**config.mk**
```make
export PLATFORM = ihp-sg13g2
export DESIGN_NAME = dmem_arbiter
export DESIGN_NICKNAME = d
export VERILOG_FILES = /design/src/rtl/dmem_pkg.sv /design/src/rtl/rr_arb2.sv /design/src/rtl/dmem_arbiter.sv
export SDC_FILE = /design/constraint.sdc
export NUM_CORES = 1
export LEC_CHECK = 0
export BUFFER_PORTS_ARGS = -buffer_cell sg13g2_buf_2
export CAP_MARGIN = 10
export CORE_ASPECT_RATIO = 0.75
export CORE_MARGIN = 20
export CORE_UTILIZATION = 30
export DETAILED_ROUTE_END_ITERATION = 6
export PLACE_DENSITY = 0.56
export SYNTH_ARGS = -nofsm -noshare
export SYNTH_HDL_FRONTEND = slang
export SYNTH_SLANG_ARGS = --single-unit
```
**constraint.sdc**
```tcl
create_clock -name clk -period 2.5 [get_ports clk]
set_input_delay 0.25 -clock clk [delete_from_list [all_inputs] [get_ports clk]]
set_output_delay 0.25 -clock clk [all_outputs]
set_load 0.05 [all_outputs]
```
**src/rtl/dmem_pkg.sv**
```systemverilog
// Shared types and constants for the data-memory arbiter.
//   state_e            : arbiter FSM states
//   F3_*               : RV32I load/store func3 encodings
//   MEM_BYTES_DEFAULT  : default data-memory depth in bytes
//   access_size()      : bytes touched by a func3 (1, 2 or 4)
package dmem_pkg;

  typedef enum logic [1:0] {
    IDLE   = 2'd0,
    ACCESS = 2'd1,
    RESP   = 2'd2
  } state_e;

  localparam logic [2:0] F3_B  = 3'b000;
  localparam logic [2:0] F3_H  = 3'b001;
  localparam logic [2:0] F3_W  = 3'b010;
  localparam logic [2:0] F3_BU = 3'b100;
  localparam logic [2:0] F3_HU = 3'b101;

  localparam int unsigned MEM_BYTES_DEFAULT = 41;

  // Size comes from func3[1:0]; signedness bit [2] does not affect width.
  function automatic logic [2:0] access_size(input logic [2:0] f3);
    case (f3[1:0])
      2'b00:   access_size = 3'd1;
      2'b01:   access_size = 3'd2;
      default: access_size = 3'd4;
    endcase
  endfunction

endpackage

```
**src/rtl/rr_arb2.sv**
```systemverilog
// Two-way round-robin arbiter.
//   clk, rst : clock, synchronous active-high reset (pointer -> port 0)
//   en_i     : grant allowed this cycle; pointer only advances on a grant
//   req_i    : per-port request
//   gnt_o    : one-hot grant (combinational), zero when en_i is low
module rr_arb2 (
  input  logic       clk,
  input  logic       rst,
  input  logic       en_i,
  input  logic [1:0] req_i,
  output logic [1:0] gnt_o
);

  // ptr_q names the port that wins a tie.
  logic ptr_q, ptr_d;

  always_comb begin
    gnt_o = 2'b00;
    if (en_i) begin
      unique case (req_i)
        2'b01:   gnt_o = 2'b01;
        2'b10:   gnt_o = 2'b10;
        2'b11:   gnt_o = ptr_q ? 2'b10 : 2'b01;
        default: gnt_o = 2'b00;
      endcase
    end
    // Pointer always moves to the port that did not win.
    ptr_d = ptr_q;
    if (gnt_o[0]) begin
      ptr_d = 1'b1;
    end else if (gnt_o[1]) begin
      ptr_d = 1'b0;
    end
  end

  always_ff @(posedge clk) begin
    if (rst) begin
      ptr_q <= 1'b0;
    end else begin
      ptr_q <= ptr_d;
    end
  end

endmodule

```
**src/rtl/dmem_arbiter.sv**
```systemverilog
// Arbitrates two requesters (0 = core LSU, 1 = loader/debug) onto a single
// data-memory port. Each access runs IDLE -> ACCESS -> RESP -> IDLE.
//   clk, rst      : clock, synchronous active-high reset
//   req_valid/ready/we/addr/func3/wdata : per-port request (port 1 in upper half)
//   rsp_valid     : one-cycle response pulse to the owning port
//   rsp_rdata/err : shared response data / access-fault flag, held until next RESP
//   mem_*         : data-memory interface; mem_loadVal is combinational read data
module dmem_arbiter
  import dmem_pkg::*;
#(
  parameter int unsigned MEM_BYTES = MEM_BYTES_DEFAULT
) (
  input  logic        clk,
  input  logic        rst,
  input  logic [1:0]  req_valid,
  output logic [1:0]  req_ready,
  input  logic [1:0]  req_we,
  input  logic [63:0] req_addr,
  input  logic [5:0]  req_func3,
  input  logic [63:0] req_wdata,
  output logic [1:0]  rsp_valid,
  output logic [31:0] rsp_rdata,
  output logic        rsp_err,
  output logic        mem_writeEn,
  output logic [31:0] mem_addr,
  output logic [2:0]  mem_func3,
  output logic [31:0] mem_storeVal,
  input  logic [31:0] mem_loadVal
);

  state_e      state_q;
  logic        owner_q;
  logic        we_q;
  logic [31:0] addr_q;
  logic [2:0]  func3_q;
  logic [31:0] wdata_q;
  logic [1:0]  rsp_valid_q;
  logic [31:0] rsp_rdata_q;
  logic        rsp_err_q;

  logic [1:0]  gnt;
  logic        grant_en;
  logic        sel;

  // Grants only in IDLE and never while reset is asserted.
  assign grant_en = (state_q == IDLE) && !rst;
  assign sel      = gnt[1];

  rr_arb2 u_rr_arb2 (
    .clk   (clk),
    .rst   (rst),
    .en_i  (grant_en),
    .req_i (req_valid),
    .gnt_o (gnt)
  );

  assign req_ready = gnt;

  // Legality of the captured request.
  logic [2:0]  size;
  logic [32:0] end_addr;
  logic        f3_ok, align_ok, range_ok, legal;

  always_comb begin
    size = access_size(func3_q);
    if (we_q) begin
      f3_ok = func3_q inside {F3_B, F3_H, F3_W};
    end else begin
      f3_ok = func3_q inside {F3_B, F3_H, F3_W, F3_BU, F3_HU};
    end
    case (func3_q[1:0])
      2'b01:   align_ok = ~addr_q[0];
      2'b10:   align_ok = (addr_q[1:0] == 2'b00);
      default: align_ok = 1'b1;
    endcase
    // 33 bits so that an address near 2^32 cannot wrap back into range.
    end_addr = {1'b0, addr_q} + {30'd0, size};
    range_ok = (end_addr <= 33'(MEM_BYTES));
    legal    = f3_ok && align_ok && range_ok;
  end

  always_ff @(posedge clk) begin
    if (rst) begin
      state_q     <= IDLE;
      owner_q     <= 1'b0;
      we_q        <= 1'b0;
      addr_q      <= '0;
      func3_q     <= '0;
      wdata_q     <= '0;
      rsp_valid_q <= 2'b00;
      rsp_rdata_q <= '0;
      rsp_err_q   <= 1'b0;
    end else begin
      rsp_valid_q <= 2'b00;
      unique case (state_q)
        IDLE: begin
          if (|gnt) begin
            owner_q <= sel;
            we_q    <= sel ? req_we[1]         : req_we[0];
            addr_q  <= sel ? req_addr[63:32]   : req_addr[31:0];
            func3_q <= sel ? req_func3[5:3]    : req_func3[2:0];
            wdata_q <= sel ? req_wdata[63:32]  : req_wdata[31:0];
            state_q <= ACCESS;
          end
        end
        ACCESS: begin
          rsp_valid_q <= owner_q ? 2'b10 : 2'b01;
          if (!legal) begin
            rsp_rdata_q <= '0;
            rsp_err_q   <= 1'b1;
          end else if (we_q) begin
            rsp_rdata_q <= '0;
            rsp_err_q   <= 1'b0;
          end else begin
            rsp_rdata_q <= mem_loadVal;
            rsp_err_q   <= 1'b0;
          end
          state_q <= RESP;
        end
        RESP: begin
          state_q <= IDLE;
        end
        default: begin
          state_q <= IDLE;
        end
      endcase
    end
  end

  // Write strobe is qualified by !rst so a reset landing on ACCESS suppresses the store.
  assign mem_writeEn  = (state_q == ACCESS) && we_q && legal && !rst;
  assign mem_addr     = addr_q;
  assign mem_func3    = func3_q;
  assign mem_storeVal = wdata_q;

  assign rsp_valid = rsp_valid_q & {2{~rst}};
  assign rsp_rdata = rsp_rdata_q;
  assign rsp_err   = rsp_err_q;

endmodule
```
==> flow_metrics.tcl, run 1 <==
set metrics [dict create \
    status "finished with violations" \
    violations "fanout limit" \
    antenna_cells 0 \
    cts_tree "built" \
    cp.arrival_ns 1.55 \
    cpMostUsedCell "nand3_1" \
    synth.largest_area_cell "dfrbpq_1" \
    startpoint "mem_addr[9]$_SDFFE_PP0P_" \
    die_h_um 200 \
    initial_core_util_pct 31.1 \
    finalNetCount 1188 \
    root_buffer "buf_8" \
    ys_warn_count 1 \
    final_util_pct 43.3 \
    power_frac_seq_pct 52.7 \
    min_path_type "input pin to flip-flop" \
    comb_power_share_pct 16.5 \
    clockBufferDepth 2 \
    fin_setup_tns_ns 0 \
    route.detailed.drc 0 \
    ys_seq_area_share_pct 51.0 \
    synth_cell_types 33 \
    grt_usage_pct 7.65 \
    syn_area_um2 10300 \
    syn_inst 598 \
    numCtsBuffers 17 \
    path_class "flip-flop to output pin" \
    maxSlewHeadroom_pct 81.2 \
    pin_count 277 \
    nWellTaps 0 \
    crit_buf_inv 1 \
    ys_ff_latch 107 \
    dieWidth_um 254 \
    power.density_nw_per_um2 335 \
    grt_antenna_before_repair 0 \
    h-tree-depth 4 \
    clock_skew_ns 0.00342 \
    ant_nets 0 \
    power.leakage_uw 1.24 \
    clkPwrFrac_pct 30.8 \
    place_congestion 0.584 \
    setup_viol 0 \
    grt_max_degree 17 \
    slowest_delay_ns 0.23 \
    clk_latency_ns 0.30 \
    vdd_ir_drop_max_mv 4.37 \
    whs_ns 0.125 \
    num_rows 41 \
    syn_avg_cell_area_um2 17.2 \
    clock_sinks 107 \
    avgViaCountPerCell 5.14 \
    drive_gt1_share_pct 29.9 \
    rsz0062_at_grt "false" \
    finalCriticalPeriod_ns 1.80 \
    critPathLaunchType "flip-flop" \
    r2r_start "mem_addr[9]$_SDFFE_PP0P_" \
    fill_cells 2085 \
    drt_iter0_drc 173 \
    final_cells 1019 \
    period_share_pct 72.1 \
    worst_pin_slew_ns 0.471 \
    synth.top_cell.area_share_pct 51.0 \
    wl_mm 29.8 \
    max_freq_ghz 0.555 \
    clkSlewWorstSetupHoldPaths_ns 0.03 \
    crit_fanout 4 \
    dieArea_um2 50900 \
    crit_required_ns 2.25 \
    crit_slowest_cell "dfrbpq_1" \
    vias 5233 \
    grt_pass1_wl_mm 43.0 \
    ctsResizeCount 0 \
    dpl.cell_count 997 \
    cts_setup_buffers 0 \
    hold_buffers 0 \
    report.final.slew_viol_count 0 \
    hp-start "rst" \
    area_growth_pct 39.2 \
    p_sw_uw 1040 \
    wl_per_cell_um 29.3 \
    hold_viol_final 0 \
    synth_most_common_cell "nor2_1" \
    cp-end-kind "output pin" \
    port_buffers 276 \
    coreArea_um2 33100 \
    dp_hpwl_mm 25.2 \
    critical-path-top-delay-family "simple AND/OR/NAND/NOR gates" \
    synth_area_leaders "dfrbpq_1 (51%), mux2_1 (12%), nor2_1 (10%)" \
    drtPass1Iterations 4 \
    cap_violations 0 \
    ys_top_cells_by_count "nor2_1 (142), dfrbpq_1 (107), nor3_1 (71), mux2_1 (69), nand2_1 (44)" \
    p_sw_share_pct 21.7 \
    overflow 0 \
    drv_fanout 1 \
    grt_pass1_vias 5805 \
    p_int_uw 3760 \
    yosys_most_used_dff "dfrbpq_1" \
    cp_cell_sequence "nand4_1 > nor4_2 > nand3_1 > o21ai_1 > nand3_1 > nor2_1 > buf_2" \
]
[cell families after synthesis]
group           count (synthesis)  synth area share (%)
xor+xnor                        1                 0.141
mux                            69                  12.2
compound gates                 45                  4.14
flops                         107                  51.0
buf+inv                        53                  5.40
simple gates                  322                  27.1
other cells                     1                0.0705
[per-layer routing]
metal | GRT usage, % | share of wire (%) | wire length (um) | vias to the layer above
Metal5 | 0 | 0 | 0 | -
Metal4 | 0 | 0.81 | 241 | 0
Metal3 | 13.3 | 48 | 14200 | 33
Metal2 | 17.8 | 51 | 15300 | 2352
Metal1 | - | - | - | 2848
[registers in the layout, indices dropped and copies added, names as in the netlist]
signal,cells
rsp_err,1
rsp_rdata,32
mem_func3,3
owner_q,1
mem_storeVal,32
mem_addr,32
rsp_valid_q,2
state_q,2
we_q,1
u_rr_arb2.ptr_q,1
[stage by stage]
step	total power, uW	worst slack (ns)	instance area, um2
6_report	4800	0.698	14300
3_5_place_dp	3350	0.779	13500
3_3_place_gp	3340	0.800	13500
2_1_floorplan	3070	0.716	11100
5_1_grt	4980	0.483	14300
4_1_cts	4840	0.595	14300
[worst paths after layout]
| path | to | slack, ns | depth (start not counted) |
|---|---|---|---|
| hold / removal | mem_addr[24]$_SDFFE_PP0P_ | 0.13 | 2 |
| setup reg to reg | rsp_rdata[28]$_SDFFE_PP0P_ | 0.92 | 8 |
| hold reg to reg | rsp_rdata[20]$_SDFFE_PP0P_ | 0.28 | 2 |
| setup / recovery | mem_writeEn | 0.70 | 7 |
[area by class of cell]
cell class              count  area [um2]  share of cell area [%]
flip-flops and latches    107        5240                    36.6
multi-input cells         437        4480                    31.3
repair buffers            340        3010                    21.0
tie cells                 107         777                    5.42
clock buffers              17         749                    5.23
inverters                   6        34.5                   0.241
clock inverters             5        27.2                   0.190
[cell usage in the layout, fill, tap and decap left out, types with 2 or more instances in the layout]
cell and count:
mux2_1 69, buf_4 2, buf_8 2, nand2_1 44, and2_1 3, dfrbpq_1 107
buf_16 16, tiehi 107, o21ai_1 36, nand3b_1 33, or4_1 3, nand3_1 4
and3_1 2, or3_1 3, a21oi_1 4, buf_1 57, nor2b_1 6, nor4_2 2
nand4_1 4, buf_2 280, a22oi_1 2, and4_1 2, inv_1 10, nor3_1 71
nor2_1 142
[power by group through the flow]
stage	logic (uW)	registers (uW)	clock network (uW)
floorplan	360	2710	0
global placement	794	2550	0
detailed placement	793	2550	0
CTS	796	2530	1510
global route	860	2540	1570
finish	791	2530	1480
No activity file was read; power rests on OpenSTA's default activity.
==> run 2: changes to the inputs <==
clock period = 1.7 ns   (was 2.5 ns; I/O delays follow)
==> flow_metrics.tcl, run 2 (synthesis results as in run 1) <==
set metrics [dict create \
    status "finished with violations" \
    violations "fanout limit, setup timing" \
    dp_hpwl_mm 24.9 \
    grt_max_degree 17 \
    numCtsBuffers 17 \
    drv_fanout 1 \
    critPathCapture "rsp_err$_SDFFE_PP0P_" \
    path_class "flip-flop to flip-flop" \
    dieWidth_um 254 \
    overflow 0 \
    crit_required_ns 1.89 \
    critPathLaunchType "flip-flop" \
    avgViaCountPerCell 5.11 \
    nWellTaps 0 \
    p_sw_uw 1530 \
    place_congestion 0.582 \
    crit_fanout 3 \
    period_share_pct 100 \
    total_power_uw 7090 \
    rsz0062_at_grt "true" \
    startpoint "mem_addr[27]$_SDFFE_PP0P_" \
    coreArea_um2 33100 \
    grt_usage_pct 7.67 \
    clkPwrFrac_pct 30.6 \
    final_common_cell "buf_2" \
    initial_core_util_pct 31.1 \
    die_h_um 200 \
    maxSlewHeadroom_pct 86.7 \
    cap_violations 0 \
    finalNetCount 1208 \
    hold_buffers 0 \
    area_growth_pct 41.3 \
    grt_antenna_before_repair 0 \
    drive_gt1_share_pct 30.4 \
    fin_ws_ns -0.000276 \
    num_rows 41 \
    grt_pass1_wl_mm 42.9 \
    root_buffer "buf_8" \
    report.final.slew_viol_count 0 \
    h-tree-depth 4 \
    power.leakage_uw 1.23 \
    cts_tree "built" \
    route.detailed.drc 0 \
    port_buffers 276 \
    p_int_uw 5560 \
    wl_mm 29.9 \
    drt_iter0_drc 104 \
    dieArea_um2 50900 \
    cp-end-kind "flip-flop" \
    vias 5312 \
    drtPass1Iterations 4 \
    min_path_type "input pin to flip-flop" \
    antenna_cells 0 \
    wl_metal4_um 272 \
    r2r_start "mem_addr[27]$_SDFFE_PP0P_" \
    vdd_ir_drop_max_mv 5.04 \
    ant_nets 0 \
    comb_power_share_pct 16.9 \
    clk_latency_ns 0.30 \
    max_freq_ghz 0.588 \
    clockBufferDepth 2 \
    power.density_nw_per_um2 488 \
    reg2reg_depth 15 \
    clock_sinks 107 \
    clock_skew_ns 0.00454 \
    wl_metal3_mm 14.1 \
    wl_per_cell_um 28.7 \
    reg2reg_to "rsp_err$_SDFFE_PP0P_" \
    clkSlewWorstSetupHoldPaths_ns 0.03 \
    r2r_slack_ns -0.0003 \
    pre_cts_ws_ns 0.183 \
    p_sw_share_pct 21.6 \
    hold_viol_final 0 \
    final_cell_mix "buf_2 (282), nor2_1 (141), tiehi (107), dfrbpq_1 (105), nor3_1 (71)" \
    finalCriticalPeriod_ns 1.70 \
    grt_pass1_vias 5687 \
    power_frac_seq_pct 52.5 \
    cp.arrival_ns 1.89 \
    setup_viol 1 \
    drt-metal2-wl_mm 15.5 \
    pin_count 277 \
    worst_pin_slew_ns 0.333 \
]
[run 2: cell types whose count changed in the layout (fill, tap and decap cells not counted)]
| cell | delta |
|---|---|
| buf_1 | +13 |
| buf_4 | +2 |
| dfrbpq_2 | +2 |
| nor2_2 | +1 |
| nor2_1 | -1 |
| buf_8 | +3 |
| or3_1 | -1 |
| dfrbpq_1 | -2 |
| buf_2 | +2 |
| or3_2 | +1 |
[run 2: layer usage]
metal	GRT usage [%]	part of all wire, %	up-vias
Metal2	18.1	52	2384
Metal3	13.1	47	37
Metal5	0	0	-
Metal1	-	-	2891
Metal4	0	0.91	0
[run 2: area by class of cell]
| cell class | instances | area (um2) |
|---|---|---|
| multi-input combinational | 437 | 4490 |
| clock buffer | 17 | 749 |
| clock inverter | 5 | 27.2 |
| fill | 2081 | 18600 |
| tie | 107 | 777 |
| inverter | 6 | 34.5 |
| sequential | 107 | 5250 |
| timing repair buffer | 360 | 3220 |
[run 2: repair_timing]
action                     CTS  global route
cloned                       0             0
setup buffers               13             2
pin swaps                    7             5
resized for setup            5             6
setup endpoints to repair    1            31
[run 2: metrics by stage]
step                      utilization [%]  hold slack, ns  instance area [um2]   TNS (ns)  instances
after global routing                 43.9          0.0184                14500      -1.61       1039
after floorplan                         -           0.237                11100          0        704
after detailed placement             41.2           0.277                13600          0       1004
final                                43.9          0.0470                14500  -0.000276       1039
after global placement               41.1           0.271                13600          0       1003
after CTS                            43.9          0.0199                14500    -0.0472       1039
[run 2: worst min path at each step]
stage / from / to / depth (start not counted)
3_5_place_dp: rsp_rdata[16]$_SDFFE_PP0P_ / rsp_rdata[16]$_SDFFE_PP0P_ / 2
5_1_grt: mem_loadVal[9] / rsp_rdata[9]$_SDFFE_PP0P_ / 3
2_1_floorplan: owner_q$_SDFFE_PP0P_ / rsp_valid_q[0]$_SDFF_PP0_ / 1
6_report: mem_loadVal[2] / rsp_rdata[2]$_SDFFE_PP0P_ / 3
4_1_cts: mem_loadVal[28] / rsp_rdata[28]$_SDFFE_PP0P_ / 3
3_3_place_gp: rsp_rdata[16]$_SDFFE_PP0P_ / rsp_rdata[16]$_SDFFE_PP0P_ / 2
[run 2: power by group through the flow]
stage	registers [uW]	clock network [uW]	logic [uW]
finish	3720	2170	1200
global placement	3750	0	1170
detailed placement	3760	0	1170
CTS	3730	2230	1200
floorplan	3980	0	530
global route	3740	2320	1300
[run 2: critical path: stages (launching register included)]
cell	delay, ns
dfrbpq_2	0.19
nor4_2	0.15
nand3_1	0.15
or4_1	0.24
nor3_2	0.09
buf_1	0.09
buf_1	0.06
buf_1	0.06
buf_1	0.06
buf_1	0.07
buf_1	0.07
buf_1	0.06
buf_1	0.06
buf_2	0.07
nand4_1	0.08
nor2b_1	0.09
